This design was run with a modified .lib file in place of the original IHP SG13G2 PDK's. Gate delays, capacitances and power were changed (see the excerpt below), so these are not the results of the original IHP SG13G2. The PDK's .lef, .gds and wire RC files are unchanged.

==> src/rtl/irrigation_pkg.sv <==
// Shared state codes, default run lengths and the saturating run-counter helper
// for the irrigation scheduler.
package irrigation_pkg;

  typedef enum logic [2:0] {
    ST_IDLE     = 3'd0,
    ST_SPRINKLE = 3'd1,
    ST_DRIP     = 3'd2,
    ST_SOAK     = 3'd3,
    ST_LOCKOUT  = 3'd4
  } state_e;

  localparam int DEF_SPRINKLE_TICKS = 10;
  localparam int DEF_DRIP_TICKS     = 20;
  localparam int DEF_SOAK_TICKS     = 5;
  localparam int DEF_CNT_W          = 8;

  function automatic logic [3:0] sat_inc4(input logic [3:0] v);
    return (v == 4'hF) ? v : v + 4'd1;
  endfunction

endpackage

==> src/rtl/irrigation_scheduler_if.sv <==
// Sensor/request inputs and valve/status outputs of the irrigation scheduler.
// tick_i is a level strobe: every clk it is high counts as one tick, there is no ready/ack.
interface irrigation_scheduler_if #(
  parameter int CNT_W = 8
);
  logic             tick_i;
  logic             error_i;
  logic             alarm_i;
  logic             soil_dry_i;
  logic             sprinkler_req_i;
  logic             drip_req_i;
  logic             sprinkler_valve_o;
  logic             drip_valve_o;
  logic             busy_o;
  logic [2:0]       state_o;
  logic [CNT_W-1:0] remaining_o;
  logic [3:0]       cycles_o;

  modport slave (
    input  tick_i, error_i, alarm_i, soil_dry_i, sprinkler_req_i, drip_req_i,
    output sprinkler_valve_o, drip_valve_o, busy_o, state_o, remaining_o, cycles_o
  );

  modport master (
    output tick_i, error_i, alarm_i, soil_dry_i, sprinkler_req_i, drip_req_i,
    input  sprinkler_valve_o, drip_valve_o, busy_o, state_o, remaining_o, cycles_o
  );
endinterface

==> src/rtl/irrigation_scheduler_tick_down_counter.sv <==
// Loadable down-counter: load wins over decrement, decrement stops at zero.
module tick_down_counter #(
  parameter int W = 8
) (
  input  logic         clk,
  input  logic         rst,
  input  logic         load_i,
  input  logic [W-1:0] load_val_i,
  input  logic         dec_i,
  output logic [W-1:0] count_o,
  output logic         zero_o
);
  logic [W-1:0] count_q, count_d;

  always_comb begin
    count_d = count_q;
    if (load_i) begin
      count_d = load_val_i;
    end else if (dec_i && (count_q != '0)) begin
      count_d = count_q - 1'b1;
    end
  end

  always_ff @(posedge clk or posedge rst) begin
    if (rst) begin
      count_q <= '0;
    end else begin
      count_q <= count_d;
    end
  end

  assign count_o = count_q;
  assign zero_o  = (count_q == '0);
endmodule

==> src/rtl/irrigation_scheduler.sv <==
// Irrigation run sequencer: sprinkler or drip run, soak pause, fault lockout.
// Valves, state, remaining and run count all change on the same clk edge.
module irrigation_scheduler
  import irrigation_pkg::*;
#(
  parameter int SPRINKLE_TICKS = DEF_SPRINKLE_TICKS,
  parameter int DRIP_TICKS     = DEF_DRIP_TICKS,
  parameter int SOAK_TICKS     = DEF_SOAK_TICKS,
  parameter int CNT_W          = DEF_CNT_W
) (
  input logic                   clk,
  input logic                   rst,
  irrigation_scheduler_if.slave bus
);
  state_e           state_q, state_d;
  logic             spr_valve_q, spr_valve_d;
  logic             drip_valve_q, drip_valve_d;
  logic [3:0]       cycles_q, cycles_d;
  logic             cnt_load;
  logic [CNT_W-1:0] cnt_load_val;
  logic             cnt_dec;
  logic [CNT_W-1:0] cnt_value;
  logic             cnt_zero;
  logic             fault;
  logic             expire;

  tick_down_counter #(.W(CNT_W)) u_remaining (
    .clk        (clk),
    .rst        (rst),
    .load_i     (cnt_load),
    .load_val_i (cnt_load_val),
    .dec_i      (cnt_dec),
    .count_o    (cnt_value),
    .zero_o     (cnt_zero)
  );

  assign fault  = bus.error_i | bus.alarm_i;
  // A zero count inside a timed state is unreachable with legal parameters; treat it as expired.
  assign expire = bus.tick_i & ((cnt_value == CNT_W'(1)) | cnt_zero);

  always_comb begin
    state_d      = state_q;
    cycles_d     = cycles_q;
    cnt_load     = 1'b0;
    cnt_load_val = '0;
    cnt_dec      = 1'b0;
    case (state_q)
      ST_IDLE: begin
        if (fault) begin
          state_d = ST_LOCKOUT;
        end else if (bus.soil_dry_i && bus.sprinkler_req_i) begin
          state_d      = ST_SPRINKLE;
          cnt_load     = 1'b1;
          cnt_load_val = CNT_W'(SPRINKLE_TICKS);
        end else if (bus.soil_dry_i && bus.drip_req_i) begin
          state_d      = ST_DRIP;
          cnt_load     = 1'b1;
          cnt_load_val = CNT_W'(DRIP_TICKS);
        end
      end
      ST_SPRINKLE, ST_DRIP: begin
        if (fault) begin
          state_d  = ST_LOCKOUT;
          cnt_load = 1'b1;
        end else if (!bus.soil_dry_i) begin
          state_d  = ST_IDLE;
          cnt_load = 1'b1;
        end else if (expire) begin
          state_d      = ST_SOAK;
          cnt_load     = 1'b1;
          cnt_load_val = CNT_W'(SOAK_TICKS);
          cycles_d     = sat_inc4(cycles_q);
        end else begin
          cnt_dec = bus.tick_i;
        end
      end
      ST_SOAK: begin
        if (fault) begin
          state_d  = ST_LOCKOUT;
          cnt_load = 1'b1;
        end else if (expire) begin
          state_d  = ST_IDLE;
          cnt_load = 1'b1;
        end else begin
          cnt_dec = bus.tick_i;
        end
      end
      ST_LOCKOUT: begin
        if (!fault) begin
          state_d = ST_IDLE;
        end
      end
      default: begin
        state_d  = ST_IDLE;
        cnt_load = 1'b1;
      end
    endcase
    spr_valve_d  = (state_d == ST_SPRINKLE);
    drip_valve_d = (state_d == ST_DRIP);
  end

  always_ff @(posedge clk or posedge rst) begin
    if (rst) begin
      state_q      <= ST_IDLE;
      spr_valve_q  <= 1'b0;
      drip_valve_q <= 1'b0;
      cycles_q     <= 4'd0;
    end else begin
      state_q      <= state_d;
      spr_valve_q  <= spr_valve_d;
      drip_valve_q <= drip_valve_d;
      cycles_q     <= cycles_d;
    end
  end

  assign bus.state_o           = state_q;
  assign bus.sprinkler_valve_o = spr_valve_q;
  assign bus.drip_valve_o      = drip_valve_q;
  assign bus.busy_o            = (state_q != ST_IDLE);
  assign bus.remaining_o       = cnt_value;
  assign bus.cycles_o          = cycles_q;
endmodule

==> src/flat_wrapper.sv <==
// flat-port wrapper written by rule: the top's interface ports become plain ports
module irrigation_scheduler_flat import irrigation_pkg::*;
#(
  parameter int SPRINKLE_TICKS = DEF_SPRINKLE_TICKS,
  parameter int DRIP_TICKS     = DEF_DRIP_TICKS,
  parameter int SOAK_TICKS     = DEF_SOAK_TICKS,
  parameter int CNT_W          = DEF_CNT_W
)
  (clk, rst, bus_tick_i, bus_error_i, bus_alarm_i, bus_soil_dry_i, bus_sprinkler_req_i, bus_drip_req_i, bus_sprinkler_valve_o, bus_drip_valve_o, bus_busy_o, bus_state_o, bus_remaining_o, bus_cycles_o);
  irrigation_scheduler_if #(.CNT_W(CNT_W)) bus_i ();
  input logic clk;
  input logic rst;
  input wire logic [$bits(bus_i.tick_i)-1:0] bus_tick_i;
  input wire logic [$bits(bus_i.error_i)-1:0] bus_error_i;
  input wire logic [$bits(bus_i.alarm_i)-1:0] bus_alarm_i;
  input wire logic [$bits(bus_i.soil_dry_i)-1:0] bus_soil_dry_i;
  input wire logic [$bits(bus_i.sprinkler_req_i)-1:0] bus_sprinkler_req_i;
  input wire logic [$bits(bus_i.drip_req_i)-1:0] bus_drip_req_i;
  output wire logic [$bits(bus_i.sprinkler_valve_o)-1:0] bus_sprinkler_valve_o;
  output wire logic [$bits(bus_i.drip_valve_o)-1:0] bus_drip_valve_o;
  output wire logic [$bits(bus_i.busy_o)-1:0] bus_busy_o;
  output wire logic [$bits(bus_i.state_o)-1:0] bus_state_o;
  output wire logic [$bits(bus_i.remaining_o)-1:0] bus_remaining_o;
  output wire logic [$bits(bus_i.cycles_o)-1:0] bus_cycles_o;
  assign bus_i.tick_i = bus_tick_i;
  assign bus_i.error_i = bus_error_i;
  assign bus_i.alarm_i = bus_alarm_i;
  assign bus_i.soil_dry_i = bus_soil_dry_i;
  assign bus_i.sprinkler_req_i = bus_sprinkler_req_i;
  assign bus_i.drip_req_i = bus_drip_req_i;
  assign bus_sprinkler_valve_o = bus_i.sprinkler_valve_o;
  assign bus_drip_valve_o = bus_i.drip_valve_o;
  assign bus_busy_o = bus_i.busy_o;
  assign bus_state_o = bus_i.state_o;
  assign bus_remaining_o = bus_i.remaining_o;
  assign bus_cycles_o = bus_i.cycles_o;
  irrigation_scheduler #(.SPRINKLE_TICKS(SPRINKLE_TICKS), .DRIP_TICKS(DRIP_TICKS), .SOAK_TICKS(SOAK_TICKS), .CNT_W(CNT_W)) u_core (.clk(clk), .rst(rst), .bus(bus_i));
endmodule
==> config.mk <==
export PLATFORM = ihp-sg13g2
export DESIGN_NAME = irrigation_scheduler_flat
export DESIGN_NICKNAME = d
export VERILOG_FILES = /design/src/rtl/irrigation_pkg.sv /design/src/rtl/irrigation_scheduler_if.sv /design/src/rtl/irrigation_scheduler_tick_down_counter.sv /design/src/rtl/irrigation_scheduler.sv /design/src/flat_wrapper.sv
export SDC_FILE = /design/constraint.sdc
export NUM_CORES = 1
export LEC_CHECK = 0
export BUFFER_PORTS_ARGS = -buffer_cell sg13g2_buf_1
export CELL_PAD_IN_SITES_DETAIL_PLACEMENT = 1
export CELL_PAD_IN_SITES_GLOBAL_PLACEMENT = 2
export CORE_MARGIN = 18
export CORE_UTILIZATION = 38
export CTS_BUF_LIST = sg13g2_buf_4
export DETAILED_ROUTE_END_ITERATION = 10
export GPL_TIMING_DRIVEN = 0
export LIB_FILES = /design/modified/sg13g2_stdcell_typ_1p20V_25C.lib
export PLACE_DENSITY_LB_ADDON = 0.2
export SLEW_MARGIN = 20
export SYNTH_ARGS = -nofsm -noshare
export SYNTH_HDL_FRONTEND = slang
export SYNTH_SLANG_ARGS = --single-unit
==> constraint.sdc <==
create_clock -name clk -period 2.5 [get_ports clk]
set_clock_uncertainty 0.2 [all_clocks]
set_input_delay 0 -clock clk [delete_from_list [all_inputs] [get_ports clk]]
set_output_delay 0 -clock clk [all_outputs]
set_load 0.01 [all_outputs]
==> ihp-sg13g2_excerpts/config.mk <==
# Excerpt of ihp-sg13g2/config.mk
# The design's config.mk overrides what is set with ?=.
export DONT_USE_CELLS += \
sg13g2_lgcp_1 \
sg13g2_sighold \
sg13g2_slgcp_1 \
sg13g2_dfrbp_2
export CORE_MARGIN ?= 17.5
export PLACE_DENSITY ?= 0.65
export MIN_ROUTING_LAYER    ?= Metal2
export MAX_ROUTING_LAYER    ?= Metal5
==> ihp-sg13g2_excerpts/tech.lef <==
# Excerpt of ihp-sg13g2/lef/sg13g2_tech.lef
LAYER Metal1
  TYPE ROUTING ;
  DIRECTION HORIZONTAL ;
  PITCH 0.42 ;
  WIDTH 0.16 ;
END Metal1
LAYER Metal2
  TYPE ROUTING ;
  DIRECTION VERTICAL ;
  PITCH 0.48 ;
  WIDTH 0.20 ;
END Metal2
LAYER Metal3
  TYPE ROUTING ;
  DIRECTION HORIZONTAL ;
  PITCH 0.42 ;
  WIDTH 0.20 ;
END Metal3
LAYER Metal4
  TYPE ROUTING ;
  DIRECTION VERTICAL ;
  PITCH 0.48 ;
  WIDTH 0.20 ;
END Metal4
LAYER Metal5
  TYPE ROUTING ;
  DIRECTION HORIZONTAL ;
  PITCH 0.42 ;
  WIDTH 0.20 ;
END Metal5
# Excerpt of ihp-sg13g2/lef/sg13g2_stdcell.lef
SITE CoreSite
  CLASS CORE ;
  SIZE 0.48 BY 3.78 ;
END CoreSite
==> ihp-sg13g2_excerpts/setRC.tcl <==
# Excerpt of ihp-sg13g2/setRC.tcl
# kohm/um and pF/um, for estimates until the routed wires are extracted.
set_layer_rc -layer Metal2 -resistance 2.53519E-03 -capacitance 1.69121E-04
set_layer_rc -layer Metal3 -resistance 1.54329E-03 -capacitance 1.82832E-04
set_layer_rc -layer Metal4 -resistance 6.31424E-04 -capacitance 1.66454E-04
set_layer_rc -layer Metal5 -resistance 6.84051E-04 -capacitance 8.57431E-05
set_wire_rc -signal -resistance 2.07259E-03 -capacitance 1.73072E-04
set_wire_rc -clock -resistance 2.48603E-03 -capacitance 1.44812E-04
==> ihp-sg13g2_excerpts/modified/cells.lib <==
/* modified .lib (not the original values) */
/* An excerpt, not the whole library; the values are the modified ones that the flow read. It holds,
   for a selection of cell families, the type with the most instances after synthesis of run 1. It
   also covers part of the worst setup path after synthesis of run 1. Some of that path's arcs have
   their delay table, with only the index points near the path's slews and loads. Where several
   tables fit an arc's edges, the slowest sets its delay; tables that set no delay on this path are
   left out. The other tables are samples, cut to their first index points. Other cells, attributes
   and tables are omitted. */
/* /design/modified/sg13g2_stdcell_typ_1p20V_25C.lib (modified) */
library (sg13g2_stdcell_typ_1p20V_25C) {
  delay_model : table_lookup;
  capacitive_load_unit (1,pf);
  leakage_power_unit : "1pW";
  time_unit : "1ns";
  voltage_unit : "1V";
  input_threshold_pct_fall : 50;
  input_threshold_pct_rise : 50;
  nom_voltage : 1.2;
  output_threshold_pct_fall : 50;
  output_threshold_pct_rise : 50;
  slew_lower_threshold_pct_fall : 20;
  slew_lower_threshold_pct_rise : 20;
  slew_upper_threshold_pct_fall : 80;
  slew_upper_threshold_pct_rise : 80;
  power_lut_template (POWER_7x7ds1) {
    variable_1 : input_transition_time;
    variable_2 : total_output_net_capacitance;
  }
  lu_table_template (TIMING_DELAY_7x7ds1) {
    variable_1 : input_net_transition;
    variable_2 : total_output_net_capacitance;
  }
  power_lut_template (passive_POWER_7x1ds1) {
    variable_1 : input_transition_time;
  }
  cell (sg13g2_a21oi_1) {
    area : 9.072;
    cell_leakage_power : 77.8444;
    pin (Y) {
      direction : "output";
      function : "!((A1*A2)+B1)";
    }
    pin (A1) {
      direction : "input";
      capacitance : 0.00304406;
      rise_capacitance : 0.00301578;
      fall_capacitance : 0.00307234;
    }
    pin (A2) {
      direction : "input";
      capacitance : 0.00307998;
      rise_capacitance : 0.00312678;
      fall_capacitance : 0.00303319;
    }
    pin (B1) {
      direction : "input";
      capacitance : 0.00290707;
      rise_capacitance : 0.00297829;
      fall_capacitance : 0.00283587;
    }
  }
  cell (sg13g2_a22oi_1) {
    area : 10.8486;
    pin (Y) {
      direction : "output";
      function : "!((A1*A2)+(B1*B2))";
      timing () {
        related_pin : "B1";
        timing_sense : negative_unate;
        timing_type : combinational;
        when : "(A1 * !A2)";
        cell_rise (TIMING_DELAY_7x7ds1) {
          index_1 ("0.0186, 0.0966");
          index_2 ("0.001, 0.0234");
          values ( \
            "0.0433293, 0.143857", \
            "0.0665711, 0.171173" \
          );
        }
      }
    }
    pin (A1) {
      direction : "input";
      capacitance : 0.00313465;
      rise_capacitance : 0.00311138;
      fall_capacitance : 0.00315792;
    }
    pin (A2) {
      direction : "input";
      capacitance : 0.00312665;
      rise_capacitance : 0.00317853;
      fall_capacitance : 0.00307477;
    }
    pin (B1) {
      direction : "input";
      capacitance : 0.00306825;
      rise_capacitance : 0.0032068;
      fall_capacitance : 0.00292971;
    }
    pin (B2) {
      direction : "input";
      capacitance : 0.00304554;
      rise_capacitance : 0.00310958;
      fall_capacitance : 0.00298152;
    }
  }
  cell (sg13g2_and2_1) {
    area : 9.072;
    pin (X) {
      direction : "output";
      function : "(A*B)";
      timing () {
        related_pin : "A";
        timing_sense : positive_unate;
        timing_type : combinational;
        cell_fall (TIMING_DELAY_7x7ds1) {
          index_1 ("0.174, 0.3294, 0.6408");
          index_2 ("0.001, 0.0234, 0.039");
          values ( \
            "0.0964421, 0.147697, 0.178384", \
            "0.121944, 0.176382, 0.20705", \
            "0.155773, 0.216999, 0.247727" \
          );
        }
      }
    }
    pin (A) {
      direction : "input";
      capacitance : 0.00272054;
      rise_capacitance : 0.00272248;
      fall_capacitance : 0.00271859;
    }
    pin (B) {
      direction : "input";
      capacitance : 0.00271365;
      rise_capacitance : 0.00277077;
      fall_capacitance : 0.00265653;
    }
  }
  cell (sg13g2_and3_1) {
    area : 12.7008;
    cell_leakage_power : 68.9311;
    pin (X) {
      direction : "output";
      function : "(A*B*C)";
    }
    pin (A) {
      direction : "input";
      capacitance : 0.00271322;
      rise_capacitance : 0.0027056;
      fall_capacitance : 0.00272083;
    }
    pin (B) {
      direction : "input";
      capacitance : 0.00269042;
      rise_capacitance : 0.00273549;
      fall_capacitance : 0.00264535;
    }
    pin (C) {
      direction : "input";
      capacitance : 0.00269905;
      rise_capacitance : 0.00275697;
      fall_capacitance : 0.00264113;
    }
  }
  cell (sg13g2_buf_2) {
    area : 9.072;
    cell_leakage_power : 125.266;
    pin (X) {
      direction : "output";
      function : "A";
    }
    pin (A) {
      direction : "input";
      capacitance : 0.00277642;
      rise_capacitance : 0.00282278;
      fall_capacitance : 0.00273005;
    }
  }
  cell (sg13g2_buf_8) {
    area : 23.5872;
    pin (X) {
      direction : "output";
      function : "A";
      timing () {
        related_pin : "A";
        timing_sense : positive_unate;
        timing_type : combinational;
        cell_rise (TIMING_DELAY_7x7ds1) {
          index_1 ("0.0966, 0.174, 0.3294");
          index_2 ("0.001, 0.1872, 0.312");
          values ( \
            "0.0992992, 0.177757, 0.224098", \
            "0.125373, 0.205911, 0.252153", \
            "0.163075, 0.248344, 0.294211" \
          );
        }
      }
    }
    pin (A) {
      direction : "input";
      capacitance : 0.00907973;
      rise_capacitance : 0.00923138;
      fall_capacitance : 0.00892808;
    }
  }
  cell (sg13g2_dfrbpq_1) {
    area : 48.9888;
    cell_leakage_power : 290.994;
    pin (Q) {
      direction : "output";
      function : "IQ";
      timing () {
        related_pin : "CLK";
        timing_sense : non_unate;
        timing_type : rising_edge;
        cell_fall (TIMING_DELAY_7x7ds1) {
          index_1 ("0.0186, 0.0966");
          index_2 ("0.001, 0.0234, 0.039, 0.0648");
          values ( \
            "0.140399, 0.190297, 0.221795, 0.273782", \
            "0.174624, 0.224636, 0.256259, 0.308218" \
          );
        }
      }
    }
    pin (CLK) {
      direction : "input";
      capacitance : 0.00268659;
      rise_capacitance : 0.00288027;
      fall_capacitance : 0.00246063;
      internal_power () {
        rise_power (passive_POWER_7x1ds1) {
          index_1 ("0.0186, 0.0966");
          values ( \
            "0.00706995, 0.00682272" \
          );
        }
      }
    }
    pin (D) {
      direction : "input";
      capacitance : 0.00137703;
      rise_capacitance : 0.00136724;
      fall_capacitance : 0.00138683;
    }
    pin (RESET_B) {
      direction : "input";
      capacitance : 0.00493406;
      rise_capacitance : 0.00494369;
      fall_capacitance : 0.00492603;
    }
    ff (IQ,IQN) {
      clear : "RESET_B'";
      clocked_on : "CLK";
      next_state : "D";
    }
  }
  cell (sg13g2_inv_1) {
    area : 5.4432;
    cell_leakage_power : 32.1316;
    pin (Y) {
      direction : "output";
      function : "!(A)";
      timing () {
        related_pin : "A";
        timing_sense : negative_unate;
        timing_type : combinational;
        cell_rise (TIMING_DELAY_7x7ds1) {
          index_1 ("0.0186, 0.0966");
          index_2 ("0.001, 0.0234");
          values ( \
            "0.0211816, 0.0874438", \
            "0.0410284, 0.1312" \
          );
        }
      }
    }
    pin (A) {
      direction : "input";
      capacitance : 0.00309685;
      rise_capacitance : 0.00315274;
      fall_capacitance : 0.00304097;
    }
  }
  cell (sg13g2_mux2_1) {
    area : 18.144;
    cell_leakage_power : 160.12;
    pin (X) {
      direction : "output";
      function : "(!S*A0)+(S*A1)";
      timing () {
        related_pin : "A0";
        timing_sense : positive_unate;
        timing_type : combinational;
        cell_rise (TIMING_DELAY_7x7ds1) {
          index_1 ("0.0186, 0.0966, 0.174");
          index_2 ("0.001, 0.0234");
          values ( \
            "0.0645429, 0.122237", \
            "0.0935559, 0.151521", \
            "0.113299, 0.171994" \
          );
        }
      }
    }
    pin (A0) {
      direction : "input";
      capacitance : 0.0035313;
      rise_capacitance : 0.00358522;
      fall_capacitance : 0.00347736;
    }
    pin (A1) {
      direction : "input";
      capacitance : 0.00366345;
      rise_capacitance : 0.00371716;
      fall_capacitance : 0.00360975;
    }
    pin (S) {
      direction : "input";
      capacitance : 0.00641389;
      rise_capacitance : 0.00647267;
      fall_capacitance : 0.00635512;
    }
  }
  cell (sg13g2_nand2b_1) {
    area : 9.072;
    cell_leakage_power : 78.457;
    pin (Y) {
      direction : "output";
      function : "!(!A_N*B)";
      internal_power () {
        related_pin : "B";
        rise_power (POWER_7x7ds1) {
          index_1 ("0.0186, 0.0966, 0.174");
          index_2 ("0.001, 0.0234");
          values ( \
            "0.00154818, 0.00166421", \
            "0.00143855, 0.00156425", \
            "0.00153736, 0.00151853" \
          );
        }
      }
    }
    pin (A_N) {
      direction : "input";
      capacitance : 0.00239913;
      rise_capacitance : 0.00243115;
      fall_capacitance : 0.00236712;
    }
    pin (B) {
      direction : "input";
      capacitance : 0.00323715;
      rise_capacitance : 0.00336377;
      fall_capacitance : 0.00311053;
    }
  }
  cell (sg13g2_nand4_1) {
    area : 10.8864;
    pin (Y) {
      direction : "output";
      function : "!(A*B*C*D)";
      timing () {
        related_pin : "D";
        timing_sense : negative_unate;
        timing_type : combinational;
        cell_fall (TIMING_DELAY_7x7ds1) {
          index_1 ("0.0966, 0.174");
          index_2 ("0.001, 0.0234, 0.039");
          values ( \
            "0.0815955, 0.217489, 0.309671", \
            "0.094875, 0.235077, 0.327663" \
          );
        }
      }
    }
    pin (A) {
      direction : "input";
      capacitance : 0.003072;
      rise_capacitance : 0.00310564;
      fall_capacitance : 0.00303835;
    }
    pin (B) {
      direction : "input";
      capacitance : 0.00322106;
      rise_capacitance : 0.00332447;
      fall_capacitance : 0.00311765;
    }
    pin (C) {
      direction : "input";
      capacitance : 0.0032411;
      rise_capacitance : 0.00335811;
      fall_capacitance : 0.0031241;
    }
    pin (D) {
      direction : "input";
      capacitance : 0.00320929;
      rise_capacitance : 0.00333976;
      fall_capacitance : 0.00307884;
    }
  }
  cell (sg13g2_nor3_1) {
    area : 9.072;
    cell_leakage_power : 68.4606;
    pin (Y) {
      direction : "output";
      function : "!(A+B+C)";
      timing () {
        related_pin : "B";
        timing_sense : negative_unate;
        timing_type : combinational;
        cell_fall (TIMING_DELAY_7x7ds1) {
          index_1 ("0.0186, 0.0966, 0.174");
          index_2 ("0.001, 0.0234");
          values ( \
            "0.0320114, 0.0898685", \
            "0.0649705, 0.144396", \
            "0.0835216, 0.185685" \
          );
        }
      }
      internal_power () {
        related_pin : "C";
        rise_power (POWER_7x7ds1) {
          index_1 ("0.0186, 0.0966");
          index_2 ("0.001, 0.0234");
          values ( \
            "0.00243701, 0.00270508", \
            "0.00232626, 0.00252908" \
          );
        }
      }
    }
    pin (A) {
      direction : "input";
      capacitance : 0.00433581;
      rise_capacitance : 0.00427699;
      fall_capacitance : 0.00439462;
    }
    pin (B) {
      direction : "input";
      capacitance : 0.00435205;
      rise_capacitance : 0.00433822;
      fall_capacitance : 0.00436591;
    }
    pin (C) {
      direction : "input";
      capacitance : 0.00417421;
      rise_capacitance : 0.0042857;
      fall_capacitance : 0.00406273;
    }
  }
  cell (sg13g2_o21ai_1) {
    area : 9.072;
    cell_leakage_power : 96.2464;
    pin (Y) {
      direction : "output";
      function : "!((A1+A2)*B1)";
      timing () {
        related_pin : "A1";
        timing_sense : negative_unate;
        timing_type : combinational;
        cell_rise (TIMING_DELAY_7x7ds1) {
          index_1 ("0.0186, 0.0966, 0.174");
          index_2 ("0.001, 0.0234");
          values ( \
            "0.0507995, 0.169957", \
            "0.0724647, 0.194584", \
            "0.0865518, 0.215661" \
          );
        }
      }
    }
    pin (A1) {
      direction : "input";
      capacitance : 0.00451788;
      rise_capacitance : 0.004642;
      fall_capacitance : 0.00439375;
    }
    pin (A2) {
      direction : "input";
      capacitance : 0.0044764;
      rise_capacitance : 0.0047269;
      fall_capacitance : 0.0042259;
    }
    pin (B1) {
      direction : "input";
      capacitance : 0.0043009;
      rise_capacitance : 0.00442149;
      fall_capacitance : 0.00418032;
    }
  }
  cell (sg13g2_or3_1) {
    area : 12.7008;
    cell_leakage_power : 71.9346;
    pin (X) {
      direction : "output";
      function : "(A+B+C)";
      timing () {
        related_pin : "A";
        timing_sense : positive_unate;
        timing_type : combinational;
        cell_rise (TIMING_DELAY_7x7ds1) {
          index_1 ("0.0186, 0.0966, 0.174");
          index_2 ("0.001, 0.0234, 0.039");
          values ( \
            "0.071012, 0.145417, 0.193498", \
            "0.115986, 0.190825, 0.238862", \
            "0.146563, 0.222603, 0.270598" \
          );
        }
      }
    }
    pin (A) {
      direction : "input";
      capacitance : 0.00277583;
      rise_capacitance : 0.00278715;
      fall_capacitance : 0.00276452;
    }
    pin (B) {
      direction : "input";
      capacitance : 0.00270456;
      rise_capacitance : 0.00274389;
      fall_capacitance : 0.00266524;
    }
    pin (C) {
      direction : "input";
      capacitance : 0.0025713;
      rise_capacitance : 0.00267435;
      fall_capacitance : 0.00246825;
    }
  }
  cell (sg13g2_xnor2_1) {
    area : 14.5152;
    cell_leakage_power : 97.3835;
    pin (Y) {
      direction : "output";
      function : "!(A^B)";
      timing () {
        related_pin : "A";
        timing_sense : non_unate;
        timing_type : combinational;
        cell_rise (TIMING_DELAY_7x7ds1) {
          index_1 ("0.0186, 0.0966");
          index_2 ("0.001, 0.0234");
          values ( \
            "0.0576599, 0.1976", \
            "0.0868541, 0.231698" \
          );
        }
      }
    }
    pin (A) {
      direction : "input";
      capacitance : 0.00826403;
      rise_capacitance : 0.00831282;
      fall_capacitance : 0.00821524;
    }
    pin (B) {
      direction : "input";
      capacitance : 0.00747982;
      rise_capacitance : 0.00751113;
      fall_capacitance : 0.0074485;
    }
  }
}
# results with the modified .lib
### Cells and area after synthesis of run 1, for the excerpt's cell types

Cells by type
* dfrbpq_1: number 17, total area 832.8 um2
* nor3_1: number 10, total area 90.7 um2
* nand2b_1: number 8, total area 72.6 um2
* inv_1: number 8, total area 43.5 um2
* o21ai_1: number 7, total area 63.5 um2
* a21oi_1: number 6, total area 54.4 um2
* and3_1: number 5, total area 63.5 um2
* and2_1: number 5, total area 45.4 um2
* mux2_1: number 2, total area 36.3 um2
* nand4_1: number 2, total area 21.8 um2
* a22oi_1: number 2, total area 21.7 um2
* buf_2: number 2, total area 18.1 um2
* buf_8: number 1, total area 23.6 um2
* xnor2_1: number 1, total area 14.5 um2
* or3_1: number 1, total area 12.7 um2
* other types (15): number 40, total area 415.5 um2
* all cells: number 117, total area 1830.7 um2

### Slew, load and delay along the worst setup path after synthesis of run 1

No wires, ideal clock.

* path kind: register to register
* launch clock arrival: 0.0000 ns

Arcs
* dfrbpq_1: arc CLK to Q, edges rise to fall, slew at the input 0.0000 ns, fanout 6, load 0.0339 pF, cell delay 0.2033 ns, output arrival 0.2033 ns
* nor4_2: arc A to Y, edges fall to rise, slew at the input 0.1001 ns, fanout 2, load 0.0066 pF, cell delay 0.2006 ns, output arrival 0.4039 ns
* nand4_1: arc D to Y, edges rise to fall, slew at the input 0.1437 ns, fanout 6, load 0.0243 pF, cell delay 0.2337 ns, output arrival 0.6376 ns
* and2_1: arc A to X, edges fall to fall, slew at the input 0.2215 ns, fanout 1, load 0.0029 pF, cell delay 0.1087 ns, output arrival 0.7463 ns
* a22oi_1: arc B1 to Y, edges fall to rise, slew at the input 0.0242 ns, fanout 3, load 0.0169 pF, cell delay 0.1165 ns, output arrival 0.8628 ns
* buf_8: arc A to X, edges rise to rise, slew at the input 0.1358 ns, fanout 10, load 0.0386 pF, cell delay 0.1285 ns, output arrival 0.9913 ns
* nor3_1: arc B to Y, edges rise to fall, slew at the input 0.0398 ns, fanout 1, load 0.0083 pF, cell delay 0.0616 ns, output arrival 1.0529 ns
* nor4_2: arc B to Y, edges fall to rise, slew at the input 0.0720 ns, fanout 1, load 0.0014 pF, cell delay 0.1474 ns, output arrival 1.2003 ns

* arrival time: 1.2003 ns
* data required time: 2.1731 ns
* path slack: 0.9728 ns

# results with the modified .lib
==> impl_metrics.prom, run 1 <==
# TYPE chip_impl_metric gauge
chip_impl_info{name="outcome",value="completed"} 1
chip_impl_metric{name="final_core_utilization",unit="%"} 49.1
chip_impl_metric{name="core_area",unit="um2"} 4700
chip_impl_info{name="cts_tree",value="done"} 1
chip_impl_metric{name="clock_sinks",unit=""} 17
chip_impl_metric{name="num_tap_cells",unit=""} 0
chip_impl_metric{name="clk_transition_reported_paths",unit="ps"} 40
chip_impl_metric{name="maximum_fanout_encountered_on_the_critical_timing_path",unit=""} 4
chip_impl_info{name="worst_setup_path_start_kind",value="primary input"} 1
chip_impl_metric{name="numCtsBuffers",unit=""} 5
chip_impl_metric{name="synth_compound_area_share",unit="%"} 8.32
chip_impl_metric{name="timing.setup.tns",unit="ps"} 0
chip_impl_metric{name="clock_latency",unit="ps"} 200
chip_impl_metric{name="hpwl",unit="um"} 3130
chip_impl_info{name="worstPathCellList",value="dlygate4sd3_1, buf_1, nor3_1, nand2_1, dlygate4sd3_1, nor4_1, dlygate4sd3_1"} 1
chip_impl_metric{name="tightest_slew",unit="ps"} 344
chip_impl_info{name="critPathSlowestCell",value="dlygate4sd3_1"} 1
chip_impl_metric{name="clock_path_buffers",unit=""} 2
chip_impl_metric{name="ioPinCount",unit=""} 26
chip_impl_metric{name="fanout_violations",unit=""} 0
chip_impl_metric{name="cellLeakagePower",unit="nW"} 115
chip_impl_metric{name="length_of_the_first_detailed_routing_pass_in_iterations",unit=""} 4
chip_impl_info{name="critical-path-top-cell-by-count",value="dlygate4sd3_1"} 1
chip_impl_metric{name="highest_clock_rate",unit="MHz"} 470
chip_impl_metric{name="power_switching",unit="W"} 0.000145
chip_impl_metric{name="ctsHtreeMaxLevel",unit=""} 2
chip_impl_metric{name="fin_hold_viols",unit=""} 0
chip_impl_metric{name="finalNetCount",unit=""} 173
chip_impl_metric{name="worst_slew_margin_rel",unit="%"} 86.3
chip_impl_metric{name="buffer_ports.inserted",unit=""} 25
chip_impl_metric{name="grt_first_pass_wirelength",unit="um"} 6700
chip_impl_metric{name="route.detailed.vias_per_inst",unit=""} 5.80
chip_impl_info{name="clock_tree.root_cell",value="buf_4"} 1
chip_impl_metric{name="globalRoute.totalOverflow",unit=""} 0
chip_impl_metric{name="starting_density_of_the_core",unit="%"} 38.9
chip_impl_metric{name="pwr-share-seq",unit="%"} 56.5
chip_impl_metric{name="detailedRoute.firstIterationViolations",unit=""} 41
chip_impl_metric{name="syn_inst",unit=""} 117
chip_impl_metric{name="power-per-cell-area",unit="nW/um2"} 206
chip_impl_metric{name="post_synthesis_simple_gate_area_fraction",unit="%"} 37.2
chip_impl_metric{name="finalSetupViolCount",unit=""} 0
chip_impl_metric{name="die_area",unit="um2"} 11100
chip_impl_metric{name="mappedNetlistNets",unit=""} 125
chip_impl_metric{name="period_share",unit="%"} 85.1
chip_impl_metric{name="power_frac_clock",unit="%"} 24.4
chip_impl_metric{name="timing.final.crit_period",unit="ps"} 2130
chip_impl_metric{name="synth_sequential_area_ratio",unit="%"} 45.5
chip_impl_metric{name="netlist-cell-type-count",unit=""} 30
chip_impl_metric{name="switching_share",unit="%"} 30.4
chip_impl_metric{name="grt_usage",unit="%"} 5.60
chip_impl_metric{name="wire_per_inst",unit="um"} 24.1
chip_impl_metric{name="yosys.area_share.xor_xnor",unit="%"} 1.59
chip_impl_metric{name="synth.avg_cell_area",unit="um2"} 15.6
chip_impl_metric{name="die_y",unit="um"} 105
chip_impl_info{name="layout.cells.most_common_list",value="buf_1 (31), dfrbpq_1 (17), inv_1 (11)"} 1
chip_impl_metric{name="setup_slack",unit="ps"} 373
chip_impl_metric{name="ys_ff_latch",unit=""} 17
chip_impl_metric{name="power.combinational.fraction",unit="%"} 19.1
chip_impl_metric{name="flow.area_growth_from_synthesis",unit="%"} 26.1
chip_impl_info{name="mostFrequentLayoutCell",value="buf_1"} 1
chip_impl_metric{name="drive_above_1_share",unit="%"} 9.04
chip_impl_metric{name="synth.area.mux_share",unit="%"} 1.98
chip_impl_metric{name="worst-endpoint-arrival",unit="ps"} 2020
chip_impl_metric{name="vdd_drop_max",unit="uV"} 1360
chip_impl_metric{name="cell_internal_power_dissipation",unit="W"} 0.000331
chip_impl_metric{name="post_cts_setup_buffer_count",unit=""} 0
chip_impl_info{name="worst_setup_path_end_kind",value="flip-flop"} 1
chip_impl_metric{name="post_synth_instance_area",unit="um2"} 1830
chip_impl_metric{name="maxSlewViolCount",unit=""} 0
chip_impl_metric{name="cp.buffers_inverters",unit=""} 4
chip_impl_info{name="dominant_combinational_cell_family_by_area_after_synthesis",value="simple AND/OR/NAND/NOR gates"} 1
chip_impl_metric{name="pre_cts_ws",unit="ps"} 524
chip_impl_metric{name="diodes",unit=""} 0
chip_impl_metric{name="floorplan.rows",unit=""} 18
chip_impl_metric{name="totalWireLength",unit="um"} 4000
chip_impl_info{name="critical_path_class",value="in2reg"} 1
chip_impl_metric{name="die_outline_width",unit="um"} 105
chip_impl_info{name="grt_setup_unrepaired",value="no"} 1
chip_impl_metric{name="antenna_found_initial",unit=""} 0
chip_impl_info{name="critical_path.top_delay_family",value="buffers and inverters"} 1
chip_impl_metric{name="ys.warnings.count",unit=""} 1
chip_impl_metric{name="drv.max_cap_violation_count",unit=""} 0
chip_impl_metric{name="drc",unit=""} 0
chip_impl_info{name="worstHoldPathType",value="reg2reg"} 1
chip_impl_metric{name="final_antenna_net_count",unit=""} 0
chip_impl_metric{name="place.gp.congestion",unit=""} 0.488
chip_impl_metric{name="first_global_vias",unit=""} 1041
chip_impl_metric{name="grt_start_max_net_pins",unit=""} 9
chip_impl_metric{name="num_vias",unit=""} 963
chip_impl_metric{name="crit_path_max_incr_delay",unit="ps"} 460
chip_impl_metric{name="critPathRequiredTime",unit="ps"} 2390
power groups by stage:
| stage | clock network (W) | logic, W | registers (W) |
|---|---|---|---|
| 5_1_grt | 0.000137 | 0.000105 | 0.000272 |
| 4_1_cts | 0.000120 | 0.0000931 | 0.000270 |
| 3_3_place_gp | 0 | 0.0000830 | 0.000272 |
| 2_1_floorplan | 0 | 0.0000551 | 0.000273 |
| 3_5_place_dp | 0 | 0.0000871 | 0.000273 |
| 6_report | 0.000116 | 0.0000909 | 0.000269 |
stage by stage:
| step | hold slack, ps | std cells | total power (W) | instance area [um2] |
|---|---|---|---|---|
| after global routing | 101 | 166 | 0.000513 | 2310 |
| after floorplan | -98.6 | 117 | 0.000328 | 1830 |
| after detailed placement | 26.7 | 148 | 0.000360 | 2060 |
| after global placement | 7.81 | 142 | 0.000355 | 2010 |
| after CTS | 84.6 | 166 | 0.000483 | 2310 |
| final | 80.4 | 166 | 0.000476 | 2310 |
timing repair:
action / in CTS / in global routing
hold buffers: 10 / 0
gates resized for setup: 0 / 0
hold endpoints to repair: 9 / 0
layer usage:
layer | share of wire, % | wire (um) | track usage (%)
Metal3 | 41 | 1630 | 8.08
Metal5 | 0 | 0 | 0
Metal2 | 59 | 2350 | 15.2
Metal4 | 0.65 | 26 | 0
path summary, 6_finish.rpt:
path / cells after the start / end / slack [ps] / from
max in group asynchronous: 5 / u_core.bus.cycles_o[3] / 1230 / rst
max: 7 / u_core.bus.drip_valve_o / 370 / bus_error_i
min in group asynchronous: 3 / u_core.u_remaining.count_o[7] / 270 / rst
min: 1 / u_core.bus.cycles_o[3] / 80 / u_core.bus.cycles_o[3]
max reg2reg: 6 / u_core.bus.drip_valve_o / 390 / u_core.u_remaining.count_o[2]
min reg2reg: 1 / u_core.bus.cycles_o[3] / 80 / u_core.bus.cycles_o[3]
synth_stat cells, drive strengths merged:
cell type / count / area [um2]
nor3: 11 / 107
xor2: 1 / 14.5
xnor2: 1 / 14.5
nand3b: 1 / 12.7
nor4: 5 / 87.1
o21ai: 7 / 63.5
nor2b: 7 / 63.5
nor2: 7 / 50.8
mux2: 2 / 36.3
a21o: 1 / 12.7
inv: 8 / 43.5
nand2b: 8 / 72.6
and3: 5 / 63.5
a21oi: 6 / 54.4
or2: 2 / 20.0
nand2: 7 / 54.4
nand4: 2 / 21.8
and4: 1 / 14.5
or3: 1 / 12.7
nand3: 6 / 54.4
a22oi: 2 / 21.7
dfrbpq: 17 / 833
and2: 5 / 45.4
buf: 4 / 56.2
logic make-up after synthesis:
kind of cell / after synthesis
AOI/OAI and AO/OA: 16
xor gates and xnor gates: 2
buffers and inverters: 12
DFF: 17
muxes: 2
and+or+nand+nor: 68
registers in the layout, summed over array words and instances (netlist names):
signal / cells
u_core.bus.drip_valve_o: 1
u_core.bus.sprinkler_valve_o: 1
u_core.bus.cycles_o: 4
u_core.u_remaining.count_o: 8
u_core.bus.state_o: 3
worst reg2reg max path, delay by kind of cell, from the launching register on:
family | cells | stage delay [ps]
flip-flops | 1 | 230
buffers and inverters | 1 | 430
AND/OR/NAND/NOR | 5 | 1150
area by class of cell:
class / instances / area, um2
Multi-Input combinational cell: 88 / 898
Inverter: 8 / 43.5
Timing Repair Buffer: 41 / 388
Sequential cell: 17 / 833
Clock inverter: 3 / 16.3
Fill cell: 341 / 2400
Clock buffer: 5 / 72.6
Buffer: 4 / 56.2
(Power assumes the default switching activity.)
==> run 2, diff against run 1 <==
--- a/config.mk
+++ b/config.mk
@@ -6,7 +6,7 @@
 export NUM_CORES = 1
 export LEC_CHECK = 0
 export BUFFER_PORTS_ARGS = -buffer_cell sg13g2_buf_1
-export CELL_PAD_IN_SITES_DETAIL_PLACEMENT = 1
+export CELL_PAD_IN_SITES_DETAIL_PLACEMENT = 0
 export CELL_PAD_IN_SITES_GLOBAL_PLACEMENT = 2
 export CORE_MARGIN = 18
 export CORE_UTILIZATION = 38
# results with the modified .lib
==> run 2 against run 1 <==
Against the previous run:
- final cell count decreased by 0.60%
- routed wire length down 6.6%
- design area is 0.71% lower
- core utilization is 0.35 points lower
- register-to-register slack better by 70 ps
- clock power about the same
- global-route usage fell by 0.48 points
- first-iteration DRC count is 66% higher
- critical path depth is the same
- non-clock buffer count fell by 1
- critical path type unchanged
==> impl_metrics.prom, run 2 (synthesized netlist as in run 1, its figures left out) <==
# TYPE chip_impl_metric gauge
chip_impl_info{name="outcome",value="completed"} 1
chip_impl_info{name="grt_setup_unrepaired",value="no"} 1
chip_impl_info{name="worstHoldPathType",value="in2reg"} 1
chip_impl_info{name="cts_tree",value="done"} 1
chip_impl_metric{name="num_tap_cells",unit=""} 0
chip_impl_metric{name="drc",unit=""} 0
chip_impl_metric{name="grt_first_pass_wirelength",unit="um"} 6010
chip_impl_metric{name="clock_path_buffers",unit=""} 2
chip_impl_metric{name="fin_hold_viols",unit=""} 0
chip_impl_metric{name="totalWireLength",unit="um"} 3740
chip_impl_metric{name="largest_reg_flops",unit=""} 8
chip_impl_metric{name="sequential_cell_area",unit="um2"} 833
chip_impl_metric{name="length_of_the_first_detailed_routing_pass_in_iterations",unit=""} 4
chip_impl_metric{name="drv.max_cap_violation_count",unit=""} 0
chip_impl_metric{name="rrSetupSlack",unit="ps"} 460
chip_impl_metric{name="globalRoute.totalOverflow",unit=""} 0
chip_impl_info{name="worst_setup_path_start_kind",value="primary input"} 1
chip_impl_metric{name="num_vias",unit=""} 941
chip_impl_metric{name="floorplan.rows",unit=""} 18
chip_impl_metric{name="n_fill_cell",unit=""} 305
chip_impl_metric{name="numCtsBuffers",unit=""} 5
chip_impl_metric{name="clock_latency",unit="ps"} 200
chip_impl_metric{name="finalNetCount",unit=""} 172
chip_impl_metric{name="grt_start_max_net_pins",unit=""} 9
chip_impl_metric{name="timing.final.crit_period",unit="ps"} 2110
chip_impl_info{name="crit_end",value="u_core.bus.drip_valve_o"} 1
chip_impl_metric{name="final_antenna_net_count",unit=""} 0
chip_impl_info{name="critical_path_class",value="in2reg"} 1
chip_impl_metric{name="finalSetupViolCount",unit=""} 0
chip_impl_metric{name="hpwl",unit="um"} 3000
chip_impl_metric{name="power-per-cell-area",unit="nW/um2"} 207
chip_impl_info{name="clock_tree.root_cell",value="buf_4"} 1
chip_impl_metric{name="clock_sinks",unit=""} 17
chip_impl_metric{name="place.gp.congestion",unit=""} 0.488
chip_impl_metric{name="worst_r2r_path_depth",unit=""} 5
chip_impl_metric{name="starting_density_of_the_core",unit="%"} 38.9
chip_impl_metric{name="worst_slew_margin_rel",unit="%"} 85.5
chip_impl_metric{name="tightest_slew",unit="ps"} 363
chip_impl_metric{name="vdd_drop_max",unit="uV"} 996
chip_impl_metric{name="diodes",unit=""} 0
chip_impl_metric{name="cellLeakagePower",unit="nW"} 124
chip_impl_metric{name="maximum_fanout_encountered_on_the_critical_timing_path",unit=""} 4
chip_impl_metric{name="ioPinCount",unit=""} 26
chip_impl_metric{name="period_share",unit="%"} 84.4
chip_impl_metric{name="route.detailed.vias_per_inst",unit=""} 5.70
chip_impl_info{name="setup.worst_path.start",value="bus_alarm_i"} 1
chip_impl_metric{name="antenna_found_initial",unit=""} 0
chip_impl_metric{name="first_global_vias",unit=""} 980
chip_impl_metric{name="timing.setup.tns",unit="ps"} 0
chip_impl_metric{name="total_power",unit="W"} 0.000473
chip_impl_info{name="reg2reg_to",value="u_core.bus.drip_valve_o"} 1
chip_impl_metric{name="wire_per_inst",unit="um"} 22.7
chip_impl_info{name="layout.cells.most_common_list",value="buf_1 (31), dfrbpq_1 (17), inv_1 (11)"} 1
chip_impl_metric{name="die_y",unit="um"} 105
chip_impl_metric{name="number_of_cells_upsized_or_downsized_after_cts",unit=""} 0
chip_impl_metric{name="worst-endpoint-arrival",unit="ps"} 2010
chip_impl_info{name="worst_setup_path_end_kind",value="flip-flop"} 1
chip_impl_metric{name="fanout_violations",unit=""} 0
chip_impl_info{name="critical_path.reg2reg.startpoint",value="u_core.bus.state_o[2]"} 1
chip_impl_metric{name="core_area",unit="um2"} 4700
chip_impl_metric{name="critPathRequiredTime",unit="ps"} 2400
chip_impl_metric{name="combined_area_of_the_multi_input_logic_cells",unit="um2"} 898
chip_impl_metric{name="clk_transition_reported_paths",unit="ps"} 40
chip_impl_metric{name="ctsHtreeMaxLevel",unit=""} 2
chip_impl_info{name="mostFrequentLayoutCell",value="buf_1"} 1
chip_impl_metric{name="buffer_ports.inserted",unit=""} 25
chip_impl_metric{name="highest_clock_rate",unit="MHz"} 474
chip_impl_metric{name="flow.area_growth_from_synthesis",unit="%"} 25.2
chip_impl_metric{name="drive_above_1_share",unit="%"} 9.09
chip_impl_metric{name="maxSlewViolCount",unit=""} 0
chip_impl_metric{name="die_area",unit="um2"} 11100
chip_impl_metric{name="grt_usage",unit="%"} 5.12
chip_impl_metric{name="die_outline_width",unit="um"} 105
chip_impl_metric{name="detailedRoute.firstIterationViolations",unit=""} 68
-- run 2: cell types whose count changed in the layout (fill, tap and decap cells not counted), sizes merged --
cell         previous run  this run
dlygate4sd3            10         9
-- run 2: final cells by class --
cell class              count  area share, %
plain buffers               4           2.45
clock buffers               5           3.17
clock inverters             3          0.713
inverters                   8           1.90
multi-input cells          88           39.2
flip-flops and latches     17           36.3
repair buffers             40           16.2
-- run 2: report_power, final --
part | switching (W) | internal (W) | total [W]
Sequential | 0.0000179 | 0.000251 | 0.000269
Clock | 0.0000678 | 0.0000483 | 0.000116
Combinational | 0.0000568 | 0.0000316 | 0.0000884
Total | 0.000142 | 0.000331 | 0.000473
-- run 2: stage by stage --
step	util, %	setup slack, ps	hold slack, ps	instances	instance area, um2
4_1_cts	48.7	380	0.175	165	2290
6_report	48.7	390	7.62	165	2290
3_3_place_gp	42.8	760	7.81	142	2010
5_1_grt	48.7	251	26.5	165	2290
2_1_floorplan	-	973	-98.6	117	1830
3_5_place_dp	43.7	580	16.4	148	2060
-- run 2: worst min-delay path by stage --
stage	start	end	slack (ps)	depth (start not counted)
final	bus_error_i	u_core.bus.state_o[1]	8	4
after global routing	bus_error_i	u_core.bus.state_o[1]	30	4
after CTS	bus_error_i	u_core.bus.state_o[1]	0.2	4
after detailed placement	bus_alarm_i	u_core.bus.state_o[2]	20	3
after global placement	bus_alarm_i	u_core.bus.state_o[2]	8	3
after floorplan	bus_alarm_i	u_core.bus.state_o[2]	-100	2
-- run 2: layer usage --
layer	share of wire, %	vias to the layer above	track usage [%]	routed length, um
Metal5	0	-	0	0
Metal3	43	17	7.38	1610
Metal2	55	411	14.0	2060
Metal1	-	513	-	-
Metal4	1.7	0	0	65
-- run 2: worst max-delay path: stages --
cell and delay (ps):
dlygate4sd3_1 380, buf_1 100, nor3_1 320, nand2_1 170, dlygate4sd3_1 460, nor4_1 160
dlygate4sd3_1 420
-- run 2: what timing repair did --
item / in CTS / in global routing
endpoints found under the hold margin: 9 / 0
setup buffers: 0 / 0
hold buffers: 9 / 0
==> run 3, diff against run 2 <==
--- a/config.mk
+++ b/config.mk
@@ -9,7 +9,7 @@
 export CELL_PAD_IN_SITES_DETAIL_PLACEMENT = 0
 export CELL_PAD_IN_SITES_GLOBAL_PLACEMENT = 2
 export CORE_MARGIN = 18
-export CORE_UTILIZATION = 38
+export CORE_UTILIZATION = 35
 export CTS_BUF_LIST = sg13g2_buf_4
 export DETAILED_ROUTE_END_ITERATION = 10
 export GPL_TIMING_DRIVEN = 0
==> constraint.sdc (replaced) <==
create_clock -name clk -period 2.2 [get_ports clk]
set_clock_uncertainty 0.2 [all_clocks]
set_input_delay 0 -clock clk [delete_from_list [all_inputs] [get_ports clk]]
set_output_delay 0 -clock clk [all_outputs]
set_load 0.01 [all_outputs]
# results with the modified .lib
==> run 3 against run 2 <==
Against the previous run:
- non-clock buffer count increased by 1
- core utilization down 1.6 points
- worst hold slack improved by 75 ps
- combinational power up 13%
- design area grew 0.71%
- critical path depth did not move
- worst setup slack worse by 280 ps
- sequential power rose by 14%
- global-route usage down 0.57 points
- via count is the same
- power rose by 13%
- first-iteration DRC count shrank 7.4%
==> impl_metrics.prom, run 3 (synthesized netlist as in run 1, its figures left out) <==
# TYPE chip_impl_metric gauge
chip_impl_metric{name="finalNetCount",unit=""} 173
chip_impl_metric{name="crit_path_max_incr_delay",unit="ps"} 460
chip_impl_metric{name="route.layer.metal2.wl",unit="um"} 1830
chip_impl_metric{name="core_area",unit="um2"} 4900
chip_impl_metric{name="first_global_vias",unit=""} 969
chip_impl_metric{name="drv.max_cap_violation_count",unit=""} 0
chip_impl_metric{name="clock_sinks",unit=""} 17
chip_impl_metric{name="cell_internal_power_dissipation",unit="W"} 0.000376
chip_impl_metric{name="power_frac_clock",unit="%"} 24.3
chip_impl_info{name="worst_setup_path_end_kind",value="flip-flop"} 1
chip_impl_metric{name="die_y",unit="um"} 108
chip_impl_metric{name="hold_ws",unit="ps"} 82.8
chip_impl_metric{name="globalRoute.totalOverflow",unit=""} 0
chip_impl_metric{name="floorplan.rows",unit=""} 18
chip_impl_metric{name="clock_path_buffers",unit=""} 2
chip_impl_metric{name="hpwl",unit="um"} 2740
chip_impl_metric{name="die_area",unit="um2"} 11700
chip_impl_metric{name="grt_usage",unit="%"} 4.55
chip_impl_metric{name="drc",unit=""} 0
chip_impl_metric{name="finish.cell_count_without_fillers",unit=""} 166
chip_impl_metric{name="finish.instance_area",unit="um2"} 2310
chip_impl_metric{name="flow.area_growth_from_synthesis",unit="%"} 26.1
chip_impl_metric{name="grt_first_pass_wirelength",unit="um"} 5950
chip_impl_info{name="clock_tree.root_cell",value="buf_4"} 1
chip_impl_info{name="mostFrequentLayoutCell",value="buf_1"} 1
chip_impl_metric{name="diodes",unit=""} 0
chip_impl_metric{name="die_outline_width",unit="um"} 108
chip_impl_metric{name="route.detailed.vias_per_inst",unit=""} 5.67
chip_impl_info{name="layout.cells.most_common_list",value="buf_1 (31), dfrbpq_1 (17), inv_1 (11)"} 1
chip_impl_metric{name="buffer_ports.inserted",unit=""} 25
chip_impl_metric{name="n_fill_cell",unit=""} 298
chip_impl_metric{name="wire_per_inst",unit="um"} 21.3
chip_impl_metric{name="vdd_drop_max",unit="uV"} 1380
chip_impl_metric{name="critPathRequiredTime",unit="ps"} 2090
chip_impl_info{name="grt_setup_unrepaired",value="no"} 1
chip_impl_info{name="critical_path_class",value="in2reg"} 1
chip_impl_metric{name="drive_above_1_share",unit="%"} 9.04
chip_impl_metric{name="placed_area",unit="um2"} 2060
chip_impl_info{name="cts_tree",value="done"} 1
chip_impl_metric{name="pwr-share-seq",unit="%"} 57.0
chip_impl_metric{name="post_cts_setup_buffer_count",unit=""} 0
chip_impl_metric{name="cellLeakagePower",unit="nW"} 137
chip_impl_metric{name="ioPinCount",unit=""} 26
chip_impl_metric{name="numCtsBuffers",unit=""} 5
chip_impl_metric{name="timing.final.crit_period",unit="ps"} 2090
chip_impl_metric{name="largest_reg_flops",unit=""} 8
chip_impl_metric{name="antenna_found_initial",unit=""} 0
chip_impl_metric{name="num_vias",unit=""} 941
chip_impl_info{name="worstHoldPathType",value="reg2reg"} 1
chip_impl_metric{name="finalSetupViolCount",unit=""} 0
chip_impl_metric{name="ctsHtreeMaxLevel",unit=""} 2
chip_impl_metric{name="totalWireLength",unit="um"} 3540
chip_impl_metric{name="tightest_slew",unit="ps"} 294
chip_impl_metric{name="worst-endpoint-arrival",unit="ps"} 1990
chip_impl_metric{name="detailedRoute.firstIterationViolations",unit=""} 63
chip_impl_metric{name="fanout_violations",unit=""} 0
chip_impl_metric{name="starting_density_of_the_core",unit="%"} 37.4
chip_impl_metric{name="power.combinational.fraction",unit="%"} 18.7
chip_impl_info{name="worstPathCellList",value="dlygate4sd3_1, buf_1, nor3_1, nand2_1, dlygate4sd3_1, nor4_1, dlygate4sd3_1"} 1
chip_impl_metric{name="highest_clock_rate",unit="MHz"} 478
chip_impl_metric{name="total_power",unit="W"} 0.000536
chip_impl_info{name="critPathSlowestCell",value="dlygate4sd3_1"} 1
chip_impl_metric{name="switching_share",unit="%"} 29.7
chip_impl_metric{name="metal4RoutedLength",unit="um"} 79
chip_impl_metric{name="worst_slew_margin_rel",unit="%"} 88.3
chip_impl_metric{name="grt_start_max_net_pins",unit=""} 9
chip_impl_metric{name="metal3RoutedLength",unit="um"} 1630
chip_impl_metric{name="clock_latency",unit="ps"} 200
chip_impl_metric{name="period_share",unit="%"} 95.2
chip_impl_info{name="critical-path-top-cell-by-count",value="dlygate4sd3_1"} 1
chip_impl_info{name="outcome",value="completed"} 1
chip_impl_metric{name="maximum_fanout_encountered_on_the_critical_timing_path",unit=""} 4
chip_impl_metric{name="timing.setup.tns",unit="ps"} 0
chip_impl_metric{name="rrSetupSlack",unit="ps"} 160
chip_impl_metric{name="clk_transition_reported_paths",unit="ps"} 40
chip_impl_metric{name="final_antenna_net_count",unit=""} 0
chip_impl_metric{name="length_of_the_first_detailed_routing_pass_in_iterations",unit=""} 4
chip_impl_metric{name="fin_hold_viols",unit=""} 0
chip_impl_info{name="worst_setup_path_start_kind",value="primary input"} 1
chip_impl_metric{name="maxSlewViolCount",unit=""} 0
chip_impl_metric{name="num_tap_cells",unit=""} 0
chip_impl_metric{name="dpl.cell_count",unit=""} 148
chip_impl_metric{name="place.gp.congestion",unit=""} 0.486
chip_impl_metric{name="power_switching",unit="W"} 0.000159
chip_impl_metric{name="power-per-cell-area",unit="nW/um2"} 232
## run 3: changes by cell type in the layout (fill, tap and decap cells not counted)
cell           before  now
dlygate4sd3_1       9   10
## run 3: routing by layer
metal | global-route usage (%) | share of wire, % | vias up
Metal4 | 0 | 2.2 | 0
Metal3 | 7.40 | 46 | 17
Metal1 | - | - | 517
Metal2 | 11.3 | 52 | 407
Metal5 | 0 | 0 | -
## run 3: power groups by stage
stage	combinational [W]	sequential [W]	clock (W)
floorplan	0.0000626	0.000310	0
global placement	0.0000948	0.000309	0
detailed placement	0.0000966	0.000309	0
CTS	0.000103	0.000306	0.000136
global route	0.000117	0.000309	0.000151
finish	0.000100	0.000306	0.000130
## run 3: timing repair
action / CTS / global route
hold buffers: 10 / 0
hold endpoints to repair: 10 / 0
resized for setup: 0 / 0
## run 3: worst max-delay path, delay by kind of cell
family	cells	cell delay, ps
buf+inv	4	1370
simple gates	3	610
## run 3: path summary, 6_finish.rpt
path                            cells past startpoint                             to                          start
worst max-delay path                                7        u_core.bus.drip_valve_o                    bus_alarm_i
worst min-delay path                                1         u_core.bus.cycles_o[3]         u_core.bus.cycles_o[3]
worst max register to register                      6        u_core.bus.drip_valve_o  u_core.u_remaining.count_o[2]
worst min register to register                      1         u_core.bus.cycles_o[3]         u_core.bus.cycles_o[3]
max in group asynchronous                           5         u_core.bus.cycles_o[0]                            rst
min in group asynchronous                           3  u_core.u_remaining.count_o[6]                            rst
## run 3: stage by stage
stage	worst slack, ps	util [%]
5_1_grt	15.7	47.1
6_report	106	47.1
3_3_place_gp	455	41.1
2_1_floorplan	673	-
3_5_place_dp	296	42.0
4_1_cts	133	47.1
## run 3: final cells by class
class                      count  area, um2  area share, %
buffer                         4       56.2           2.44
sequential                    17        833           36.1
inverter                       8       43.5           1.89
multi-input combinational     88        898           38.9
clock buffer                   5       72.6           3.14
clock inverter                 3       16.3          0.708
timing repair buffer          41        388           16.8
